### src/rtl/card_bus_pkg.sv
// Shared card-bus constants and FSM state type, used by both the initiator and
// the GBARam responder so the two sides agree on bus timing.
package card_bus_pkg;

  localparam int CB_ADDR_W      = 16;
  localparam int CB_DATA_W      = 8;
  localparam int CB_HOLD_CYCLES = 5;
  localparam int CB_IDLE_CYCLES = 2;

  typedef enum logic [1:0] {
    IDLE    = 2'd0,
    ACCESS  = 2'd1,
    RECOVER = 2'd2
  } state_t;

endpackage

### src/rtl/card_bus_initiator.sv
// Host-side card-bus master: one valid/ready byte request becomes one fixed-window
// bus access followed by a forced idle gap; read data returns on a response pulse.
module card_bus_initiator
  import card_bus_pkg::*;
#(
  parameter int ADDR_W      = CB_ADDR_W,
  parameter int DATA_W      = CB_DATA_W,
  parameter int HOLD_CYCLES = CB_HOLD_CYCLES,
  parameter int IDLE_CYCLES = CB_IDLE_CYCLES
) (
  input  logic              clock,
  input  logic              reset,
  input  logic              req_valid,
  output logic              req_ready,
  input  logic              req_write,
  input  logic [ADDR_W-1:0] req_addr,
  input  logic [DATA_W-1:0] req_wdata,
  output logic              rsp_valid,
  output logic [DATA_W-1:0] rsp_rdata,
  output logic [ADDR_W-1:0] io_card_bus_addr,
  output logic [DATA_W-1:0] io_card_bus_mosi,
  input  logic [DATA_W-1:0] io_card_bus_miso,
  output logic              io_card_bus_write,
  output logic              busy
);

  localparam int CNT_MAX = (HOLD_CYCLES > IDLE_CYCLES) ? HOLD_CYCLES : IDLE_CYCLES;
  localparam int CNT_W   = $clog2(CNT_MAX + 1);
  localparam logic [CNT_W-1:0] HOLD_LAST = CNT_W'(HOLD_CYCLES - 1);
  localparam logic [CNT_W-1:0] IDLE_LAST = CNT_W'(IDLE_CYCLES - 1);

  if (HOLD_CYCLES < 2 || IDLE_CYCLES < 1) begin : g_param_check
    $error("card_bus_initiator: HOLD_CYCLES must be >= 2 and IDLE_CYCLES >= 1");
  end

  state_t              state, state_d;
  logic [CNT_W-1:0]    cnt, cnt_d;
  logic [ADDR_W-1:0]   addr_d;
  logic [DATA_W-1:0]   mosi_d;
  logic                write_d;
  logic                rsp_valid_d;
  logic [DATA_W-1:0]   rsp_rdata_d;
  logic                req_ready_d;

  // The bus registers double as the latched request, so nothing on req_* is
  // looked at again once the access has been accepted.
  always_comb begin
    state_d     = state;
    cnt_d       = cnt;
    addr_d      = io_card_bus_addr;
    mosi_d      = io_card_bus_mosi;
    write_d     = io_card_bus_write;
    rsp_valid_d = 1'b0;
    rsp_rdata_d = rsp_rdata;

    unique case (state)
      IDLE: begin
        if (req_valid) begin
          state_d = ACCESS;
          cnt_d   = '0;
          addr_d  = req_addr;
          mosi_d  = req_write ? req_wdata : '0;
          write_d = req_write;
        end
      end
      ACCESS: begin
        if (cnt == HOLD_LAST) begin
          rsp_rdata_d = io_card_bus_write ? '0 : io_card_bus_miso;
          rsp_valid_d = 1'b1;
          addr_d      = '0;
          mosi_d      = '0;
          write_d     = 1'b0;
          state_d     = RECOVER;
          cnt_d       = '0;
        end else begin
          cnt_d = cnt + CNT_W'(1);
        end
      end
      RECOVER: begin
        if (cnt == IDLE_LAST) begin
          state_d = IDLE;
          cnt_d   = '0;
        end else begin
          cnt_d = cnt + CNT_W'(1);
        end
      end
      default: begin
        state_d = IDLE;
        cnt_d   = '0;
      end
    endcase

    // Registered ready: low throughout reset, high from the first edge after release.
    req_ready_d = (state_d == IDLE);
  end

  always_ff @(posedge clock or negedge reset) begin
    if (!reset) begin
      state             <= IDLE;
      cnt               <= '0;
      io_card_bus_addr  <= '0;
      io_card_bus_mosi  <= '0;
      io_card_bus_write <= 1'b0;
      rsp_valid         <= 1'b0;
      rsp_rdata         <= '0;
      req_ready         <= 1'b0;
    end else begin
      state             <= state_d;
      cnt               <= cnt_d;
      io_card_bus_addr  <= addr_d;
      io_card_bus_mosi  <= mosi_d;
      io_card_bus_write <= write_d;
      rsp_valid         <= rsp_valid_d;
      rsp_rdata         <= rsp_rdata_d;
      req_ready         <= req_ready_d;
    end
  end

  assign busy = (state != IDLE);

endmodule

### config.mk
export PLATFORM = ihp-sg13g2
export DESIGN_NAME = card_bus_initiator
export DESIGN_NICKNAME = d
export VERILOG_FILES = /design/src/rtl/card_bus_pkg.sv /design/src/rtl/card_bus_initiator.sv
export SDC_FILE = /design/constraint.sdc
export NUM_CORES = 1
export LEC_CHECK = 0
export BUFFER_PORTS_ARGS = -buffer_cell sg13g2_buf_1
export CAP_MARGIN = 20
export CELL_PAD_IN_SITES_DETAIL_PLACEMENT = 2
export CELL_PAD_IN_SITES_GLOBAL_PLACEMENT = 2
export CORE_ASPECT_RATIO = 0.8
export CORE_MARGIN = 20
export CORE_UTILIZATION = 32
export CTS_CLUSTER_SIZE = 4
export DETAILED_ROUTE_END_ITERATION = 10
export PLACE_DENSITY_LB_ADDON = 0.1
export SKIP_LAST_GASP = 1
export SLEW_MARGIN = 40
export SYNTH_ARGS = -nofsm -noshare
export SYNTH_HDL_FRONTEND = slang
export SYNTH_SLANG_ARGS = --single-unit
### constraint.sdc
create_clock -name clock -period 1.15 [get_ports clock]
set_input_delay 0.0575 -clock clock [delete_from_list [all_inputs] [get_ports clock]]
set_output_delay 0.0575 -clock clock [all_outputs]
set_load 0.02 [all_outputs]
==> impl_metrics.json, run 1 <==
{
  "place.gp.congestion": 0.5288,
  "antennaDiodeCount": 0,
  "rsz0062_at_grt": "no",
  "max-slew-margin-rel": 0.9002,
  "finalCritPeriodShare": 0.9227,
  "cp_slowest_cell": "dfrbpq_1",
  "clock_skew_ns": 0.003152,
  "cts_buffers": 9,
  "pwr_density_cell_nw_per_um2": 1169,
  "max_freq_mhz": 942.4,
  "cts_tree": "built",
  "ys_types": 27,
  "avgSynthCellArea_sq_um": 18.37,
  "vias": 1534,
  "dr.first_iter.drc_count": 49,
  "path_class": "register to register",
  "drt_wl_total_mm": 7.955,
  "fin_crit_ns": 1.061,
  "ctsResizeCount": 0,
  "die_x_um": 153.6,
  "tightest_slew_ns": 0.2503,
  "clockBufferDepth": 2,
  "vias_per_cell": 5.148,
  "drv_slew": 0,
  "io-pin-count": 72,
  "fp.coreArea_sq_um": 9849,
  "antenna_left": 0,
  "synthesis.area_sq_um": 3306,
  "p_leak_uw": 0.3573,
  "finalSetupTns_ns": 0,
  "drive_gt1_frac": 0.06711,
  "cp_num_buf_inv": 1,
  "drv_fanout": 0,
  "fp.dieArea_sq_um": 20110,
  "vdd_drop_max_mv": 8.744,
  "tap_cells": 0,
  "antenna_found_initial": 0,
  "setup_violations": 0,
  "clkLatencyLatePin_ns": 0.22,
  "grt_pass1_vias": 1815,
  "syn_nets": 216,
  "port_buffers": 71,
  "synthCells": 180,
  "post-route-drc-count": 0,
  "area_growth_pct": 31.39,
  "cts-root-buf": "buf_4",
  "hpwl_mm": 6.077,
  "hp-class": "input port to register",
  "hold_viol_final": 0,
  "grt_pass1_wl_mm": 12.67,
  "most-common-layout-cells": "buf_1 (89), dfrbpq_1 (40), o21ai_1 (31), inv_1 (29), nand2_1 (27)",
  "cts.sinks": 40,
  "start_util": 0.3357,
  "synth-main-ff-cell": "dfrbpq_1",
  "path_cells": "nor2b_2 -> nand3_1 -> a21oi_2 -> buf_1 -> o21ai_1",
  "yosys_warnings": 1,
  "start_kind": "register",
  "outcome": "finished clean",
  "maxCapViolations": 0,
  "seq_power_share": 0.574,
  "power.internal_uw": 3638,
  "track_usage": 0.05640,
  "fin_util": 0.4410,
  "cp.arrival_ns": 1.17,
  "layout.cells.most_common": "buf_1",
  "overflow": 0,
  "layout.nets": 336,
  "wl_per_cell_um": 26.69,
  "die_y_um": 130.9,
  "pwr-share-comb": 0.311,
  "clk_pin_slew_worst_paths_ns": 0.04,
  "ys_ff_latch": 40,
  "max_stage_delay_ns": 0.22,
  "p_sw_frac": 0.2833,
  "endpoint_kind": "register",
  "num_rows": 23,
  "crit_family": "simple AND/OR/NAND/NOR gates",
  "worstPathRequired_ns": 1.26,
  "fillers": 665,
  "switching_power_uw": 1438,
  "path_max_fanout": 7,
  "cts.htree.levels": 3,
  "clock_power_share": 0.115,
  "ys_seq_area_frac": 0.5928,
  "grt_max_degree": 9,
  "firstDrtPassIters": 4
}
[timing repair]
action | 4_1_cts | 5_1_grt
endpoints found under the hold margin | 24 | 0
setup buffers | 0 | 3
endpoints found under the setup margin | 0 | 15
hold buffers | 24 | 0
[flip-flops by register name (all words and copies together) (netlist names)]
name,cells
cnt,3
io_card_bus_addr,16
io_card_bus_mosi,8
io_card_bus_write,1
req_ready,1
rsp_rdata,8
rsp_valid,1
state,2
[logic make-up (layout without fill, tap and decap cells)]
family                 after synthesis  after routing  share of synthesized area
AO/OA/AOI/OAI                       36             36                     0.1004
XOR/XNOR                             1              1                   0.004391
buffers and inverters               38            156                     0.1076
flip-flops                          40             40                     0.5928
multiplexers                         9              9                    0.04995
AND/OR/NAND/NOR                     56             56                     0.1449
[power groups by stage]
stage | logic (uW) | clock network, uW | registers [uW]
floorplan | 831 | 0 | 3200
global placement | 1530 | 0 | 2930
detailed placement | 1550 | 0 | 2940
CTS | 1610 | 609 | 2920
global route | 1770 | 655 | 2970
finish | 1580 | 585 | 2910
[layer usage]
layer	track usage	share of wire	routed length, um	vias to the layer above
Metal2	0.1399	0.54	4326	684
Metal3	0.09140	0.45	3600	7
Metal4	0	0.0033	26	2
Metal5	0	0.00025	2	-
Metal1	-	-	-	841
[cell usage after synthesis (2+ instances only)]
| cell type | instances | area (sq um) |
|---|---|---|
| dfrbpq_1 | 40 | 1960 |
| o21ai_1 | 31 | 281.2 |
| inv_1 | 29 | 157.9 |
| nand2_1 | 27 | 196.0 |
| mux2_1 | 8 | 145.2 |
| nor2b_1 | 8 | 72.58 |
| a21oi_1 | 4 | 36.29 |
| nor2_1 | 4 | 29.03 |
| buf_8 | 3 | 70.76 |
| nand2b_1 | 3 | 27.22 |
| nor3_1 | 3 | 27.22 |
| and2_1 | 2 | 18.14 |
| buf_16 | 2 | 90.72 |
| buf_2 | 2 | 18.14 |
| nand3_1 | 2 | 18.14 |
[cell type report]
| class | instances | area, sq um | share of cell area |
|---|---|---|---|
| timing repair buffer | 117 | 1094 | 0.2519 |
| sequential | 40 | 1960 | 0.4511 |
| multi-input combinational | 102 | 990.7 | 0.2281 |
| inverter | 30 | 168.7 | 0.03885 |
| clock buffer | 9 | 130.6 | 0.03008 |
[final timing paths]
check,cells past startpoint,slack [ns],start,to
worst min-delay path,3,0.09,io_card_bus_miso[5],rsp_rdata[5]
min in group asynchronous,1,0.13,reset,io_card_bus_mosi[0]
worst min register to register,2,0.30,io_card_bus_mosi[1],io_card_bus_mosi[1]
max in group asynchronous,2,0.70,reset,io_card_bus_addr[6]
worst max-delay path,5,0.09,cnt[2],io_card_bus_addr[6]
worst max register to register,5,0.09,cnt[2],io_card_bus_addr[6]
[tightest hold or removal path: cells and delay by family]
family | cells | cell delay (ns)
muxes | 1 | 0.10
and+or+nand+nor | 1 | 0.07
buffers and inverters | 1 | 0.05
[stage by stage]
| stage | worst slack (ns) | std cells | power (uW) | instance area [sq um] | hold slack [ns] |
|---|---|---|---|---|---|
| after floorplan | 0.2114 | 180 | 4033 | 3306 | 0.1531 |
| after global routing | 0.006139 | 298 | 5391 | 4344 | 0.06923 |
| after detailed placement | 0.05257 | 262 | 4488 | 3799 | 0.2197 |
| after CTS | 0.04572 | 295 | 5134 | 4322 | 0.08020 |
| after global placement | 0.1160 | 262 | 4461 | 3799 | 0.2170 |
| final | 0.08884 | 298 | 5076 | 4344 | 0.08831 |
(Power assumes the default switching activity.)
==> run 2: changes to the inputs <==
--- a/config.mk
+++ b/config.mk
@@ -10,7 +10,7 @@
 export CELL_PAD_IN_SITES_DETAIL_PLACEMENT = 2
 export CELL_PAD_IN_SITES_GLOBAL_PLACEMENT = 2
 export CORE_ASPECT_RATIO = 0.8
-export CORE_MARGIN = 20
+export CORE_MARGIN = 24
 export CORE_UTILIZATION = 32
 export CTS_CLUSTER_SIZE = 4
 export DETAILED_ROUTE_END_ITERATION = 10
==> run 2 against run 1 <==
Compared with the run above: global-route usage fell by 0.47 points; hold slack better by 0.0016 ns; design area about the same; utilization hardly changed; critical endpoint is now rsp_rdata[3]; highest routed layer is now Metal3.
==> impl_metrics.json, run 2 (synthesis gave the netlist of run 1 again) <==
{
  "crit_family": "simple AND/OR/NAND/NOR gates",
  "most-common-layout-cells": "buf_1 (86), dfrbpq_1 (40), o21ai_1 (31), inv_1 (29), nand2_1 (27)",
  "cts-root-buf": "buf_4",
  "hp-class": "input port to register",
  "drv_fanout": 0,
  "clk_pin_slew_worst_paths_ns": 0.04,
  "clkLatencyLatePin_ns": 0.22,
  "endpoint_kind": "register",
  "clockBufferDepth": 2,
  "start_kind": "register",
  "cts.sinks": 40,
  "drive_gt1_frac": 0.07095,
  "dr.first_iter.drc_count": 71,
  "antenna_found_initial": 0,
  "num_rows": 23,
  "max_freq_mhz": 938.0,
  "hold_viol_final": 0,
  "reg_top3": "io_card_bus_addr x16, io_card_bus_mosi x8, rsp_rdata x8",
  "drv_slew": 0,
  "max-slew-margin-rel": 0.8973,
  "cts_buffers": 9,
  "r2r_slack_ns": 0.08,
  "p_leak_uw": 0.3639,
  "setup_violations": 0,
  "area_growth_pct": 31.28,
  "worstPathRequired_ns": 1.26,
  "r2r_end": "rsp_rdata[3]",
  "track_usage": 0.05171,
  "drt_wl_total_mm": 8.322,
  "place.gp.congestion": 0.5375,
  "vias": 1525,
  "rsz0062_at_grt": "no",
  "layout.cells.most_common": "buf_1",
  "clock_skew_ns": 0.005493,
  "fin_crit_ns": 1.066,
  "hpwl_mm": 6.571,
  "antenna_left": 0,
  "cp.arrival_ns": 1.17,
  "cts_setup_buffers": 0,
  "maxCapViolations": 0,
  "grt_max_degree": 9,
  "die_x_um": 161.6,
  "die_y_um": 138.9,
  "min_delay_path_depth": 3,
  "layout.nets": 334,
  "overflow": 0,
  "tap_cells": 0,
  "fp.coreArea_sq_um": 9849,
  "ctsResizeCount": 0,
  "wl_per_cell_um": 28.11,
  "outcome": "finished clean",
  "largest_register_ffs": 16,
  "hold_start": "io_card_bus_miso[7]",
  "tightest_slew_ns": 0.2575,
  "cts_tree": "built",
  "grt_pass1_wl_mm": 12.64,
  "post-route-drc-count": 0,
  "min_to": "rsp_rdata[7]",
  "cp_num_buf_inv": 1,
  "max_stage_delay_ns": 0.25,
  "port_buffers": 71,
  "finalCritPeriodShare": 0.9270,
  "crit_cells": 4,
  "pwr_density_cell_nw_per_um2": 1174,
  "path_cells": "nor2b_2 -> and4_1 -> buf_2 -> mux2_1",
  "cp_slowest_cell": "and4_1",
  "largest_register": "io_card_bus_addr",
  "holdWs_ns": 0.08995,
  "io-pin-count": 72,
  "finalSetupTns_ns": 0,
  "grt_pass1_vias": 1764,
  "fp.dieArea_sq_um": 22450,
  "r2r_start": "cnt[2]",
  "firstDrtPassIters": 4,
  "start_util": 0.3357,
  "cts.htree.levels": 3,
  "path_class": "register to register",
  "antennaDiodeCount": 0,
  "vias_per_cell": 5.152,
  "vdd_drop_max_mv": 11.22,
  "cts.hold.buffers_added": 24,
  "path_max_fanout": 5,
  "r2r_cells": 4
}
run 2: tightest hold or removal path: cells and delay by family:
kind | cells | cell delay, ns
buffers and inverters | 1 | 0.05
muxes | 1 | 0.10
and+or+nand+nor | 1 | 0.07
run 2: worst max-delay path by stage:
stage,endpoint,from
after floorplan,io_card_bus_addr[10],state[1]
after global placement,io_card_bus_addr[3],cnt[2]
after detailed placement,rsp_rdata[3],cnt[2]
after CTS,rsp_rdata[3],cnt[2]
after global routing,io_card_bus_mosi[6],cnt[2]
final,rsp_rdata[3],cnt[2]
run 2: final cells by class:
type / count / area (sq um)
multi-input combinational: 102 / 990.7
inverter: 30 / 168.7
sequential: 40 / 1960
clock buffer: 9 / 130.6
timing repair buffer: 115 / 1090
fill: 641 / 5509
run 2: metal layers:
metal	wire (um)	part of all wire	GRT usage
Metal2	4363	0.52	0.1198
Metal3	3958	0.48	0.08995
Metal4	0	0	0
Metal5	0	0	0
run 2: report_power, final:
part | switching, uW | total (uW) | internal, uW
Sequential | 209 | 2920 | 2710
Clock | 308 | 596 | 287
Combinational | 935 | 1580 | 647
run 2: stage by stage:
step / cell area (sq um) / setup slack (ns) / total power [uW] / std cells / util
floorplan: 3306 / 0.2114 / 4033 / 180 / -
global placement: 3818 / 0.1319 / 4496 / 263 / 0.3876
detailed placement: 3818 / 0.08315 / 4519 / 263 / 0.3876
CTS: 4340 / 0.07421 / 5171 / 296 / 0.4407
global route: 4340 / 0.02571 / 5417 / 296 / 0.4407
finish: 4340 / 0.08392 / 5095 / 296 / 0.4407
==> run 3: changes to the inputs <==
--- a/config.mk
+++ b/config.mk
@@ -16,7 +16,7 @@
 export DETAILED_ROUTE_END_ITERATION = 10
 export PLACE_DENSITY_LB_ADDON = 0.1
 export SKIP_LAST_GASP = 1
-export SLEW_MARGIN = 40
+export SLEW_MARGIN = 0
 export SYNTH_ARGS = -nofsm -noshare
 export SYNTH_HDL_FRONTEND = slang
 export SYNTH_SLANG_ARGS = --single-unit
==> constraint.sdc (replaced) <==
create_clock -name clock -period 1.1 [get_ports clock]
set_input_delay 0.055 -clock clock [delete_from_list [all_inputs] [get_ports clock]]
set_output_delay 0.055 -clock clock [all_outputs]
set_load 0.02 [all_outputs]
==> run 3 against run 2 <==
Compared with the run above: setup slack worse by 0.0089 ns; sequential share of layout area decreased by 0.11 points; first-iteration DRC count decreased by 41%; highest routed layer is now Metal4; die area stayed put; hold slack lost 0.072 ns; largest cell class unchanged; routed wire length increased by 2.3%; critical path type unchanged.
==> impl_metrics.json, run 3 (synthesis gave the netlist of run 1 again) <==
{
  "outcome": "finished clean",
  "endpoint_kind": "register",
  "post-route-drc-count": 0,
  "antenna_found_initial": 0,
  "worstPathRequired_ns": 1.20,
  "finalCritPeriodShare": 0.9318,
  "max-slew-margin-rel": 0.9063,
  "dp_slack_ns": 0.05461,
  "p_leak_uw": 0.3628,
  "fp.coreArea_sq_um": 9849,
  "fin_ws_ns": 0.07503,
  "num_rows": 23,
  "max_freq_mhz": 975.6,
  "fin_cells": 296,
  "area_growth_pct": 31.61,
  "pwr_density_cell_nw_per_um2": 1230,
  "cts_buffers": 9,
  "port_buffers": 71,
  "overflow": 0,
  "hold_viol_final": 0,
  "start_kind": "register",
  "grt_pass1_wl_mm": 12.98,
  "post-layout-total-power_uw": 5351,
  "clock_skew_ns": 0.006111,
  "firstDrtPassIters": 4,
  "largest_register_ffs": 16,
  "vias": 1578,
  "placed_cells": 262,
  "path_max_fanout": 5,
  "grt_pass1_vias": 1850,
  "clkLatencyLatePin_ns": 0.22,
  "tightest_slew_ns": 0.2350,
  "vias_per_cell": 5.331,
  "wl_per_cell_um": 28.75,
  "r2r_cells": 6,
  "place.gp.congestion": 0.5452,
  "hpwl_mm": 6.473,
  "cts_tree": "built",
  "largest_register": "io_card_bus_addr",
  "drive_gt1_frac": 0.08108,
  "cts.htree.levels": 3,
  "vdd_drop_max_mv": 10.96,
  "grt_max_degree": 9,
  "path_class": "register to register",
  "cts.sinks": 40,
  "drv_fanout": 0,
  "track_usage": 0.05277,
  "min_delay_path_depth": 3,
  "drt_wl_total_mm": 8.510,
  "fp.dieArea_sq_um": 22450,
  "tap_cells": 0,
  "cts-root-buf": "buf_4",
  "antennaDiodeCount": 0,
  "layout.nets": 334,
  "dr.first_iter.drc_count": 42,
  "hp-class": "input port to register",
  "die_y_um": 138.9,
  "clockBufferDepth": 2,
  "die_x_um": 161.6,
  "antenna_left": 0,
  "io-pin-count": 72,
  "setup_violations": 0,
  "layout.cells.most_common": "buf_1",
  "drv_slew": 0,
  "cp.arrival_ns": 1.12,
  "fin_crit_ns": 1.025,
  "maxCapViolations": 0,
  "most-common-layout-cells": "buf_1 (84), dfrbpq_1 (40), o21ai_1 (31), inv_1 (29), nand2_1 (27)",
  "reg_top3": "io_card_bus_addr x16, io_card_bus_mosi x8, rsp_rdata x8",
  "clk_pin_slew_worst_paths_ns": 0.04,
  "start_util": 0.3357
}
## run 3: changes by cell type in the layout (fill, tap and decap cells not counted)
| cell | previous run | this run |
|---|---|---|
| buf_8 | 2 | 3 |
| buf_1 | 86 | 84 |
| dlygate4sd3_1 | 24 | 23 |
| buf_2 | 3 | 5 |
## run 3: worst max-delay path, stage by stage (launching register included)
cell	delay (ns)
dfrbpq_1	0.22
nor2b_2	0.16
nand3_1	0.13
a21oi_2	0.10
buf_1	0.10
buf_2	0.12
o21ai_1	0.07
## run 3: what timing repair did
action | CTS | global route
setup buffers | 0 | 2
endpoints found under the setup margin | 0 | 11
hold buffers | 23 | 0
gates resized for setup | 0 | 2
hold endpoints to repair | 23 | 0
## run 3: where the power goes
group	total (uW)	switching (uW)	internal, uW
logic	1680	999	677
registers	3060	229	2830
clock network	615	315	300
total	5350	1540	3810
## run 3: final cells by class
class                   instances  area [sq um]
clock buffers                   9         130.6
flip-flops and latches         40          1960
inverters                      30         168.7
multi-input cells             102         990.7
fillers                       652          5498
repair buffers                115          1101
## run 3: final timing paths
kind / slack (ns) / start / end
worst max-delay path: 0.08 / cnt[2] / io_card_bus_addr[14]
worst min-delay path: 0.02 / req_addr[0] / io_card_bus_addr[0]
min in group asynchronous: 0.16 / reset / io_card_bus_mosi[4]
worst min register to register: 0.30 / io_card_bus_mosi[1] / io_card_bus_mosi[1]
max in group asynchronous: 0.63 / reset / io_card_bus_addr[6]
worst max register to register: 0.08 / cnt[2] / io_card_bus_addr[14]
## run 3: per-layer routing
layer | global-route usage | up-vias | wire (um) | part of all wire
Metal2 | 0.1234 | 736 | 4426 | 0.52
Metal4 | 0 | 0 | 37 | 0.0043
Metal3 | 0.09088 | 6 | 4046 | 0.48
Metal1 | - | 836 | - | -
Metal5 | 0 | - | 0 | 0
## run 3: through the flow
step                  util  hold WS (ns)  instance area (sq um)  TNS [ns]
finish              0.4418       0.01793                   4351         0
global route        0.4418      0.009340                   4351  -0.05227
detailed placement  0.3885        0.2161                   3827         0
CTS                 0.4399      0.002065                   4333         0
floorplan                -        0.1506                   3306         0
global placement    0.3885        0.2125                   3827         0
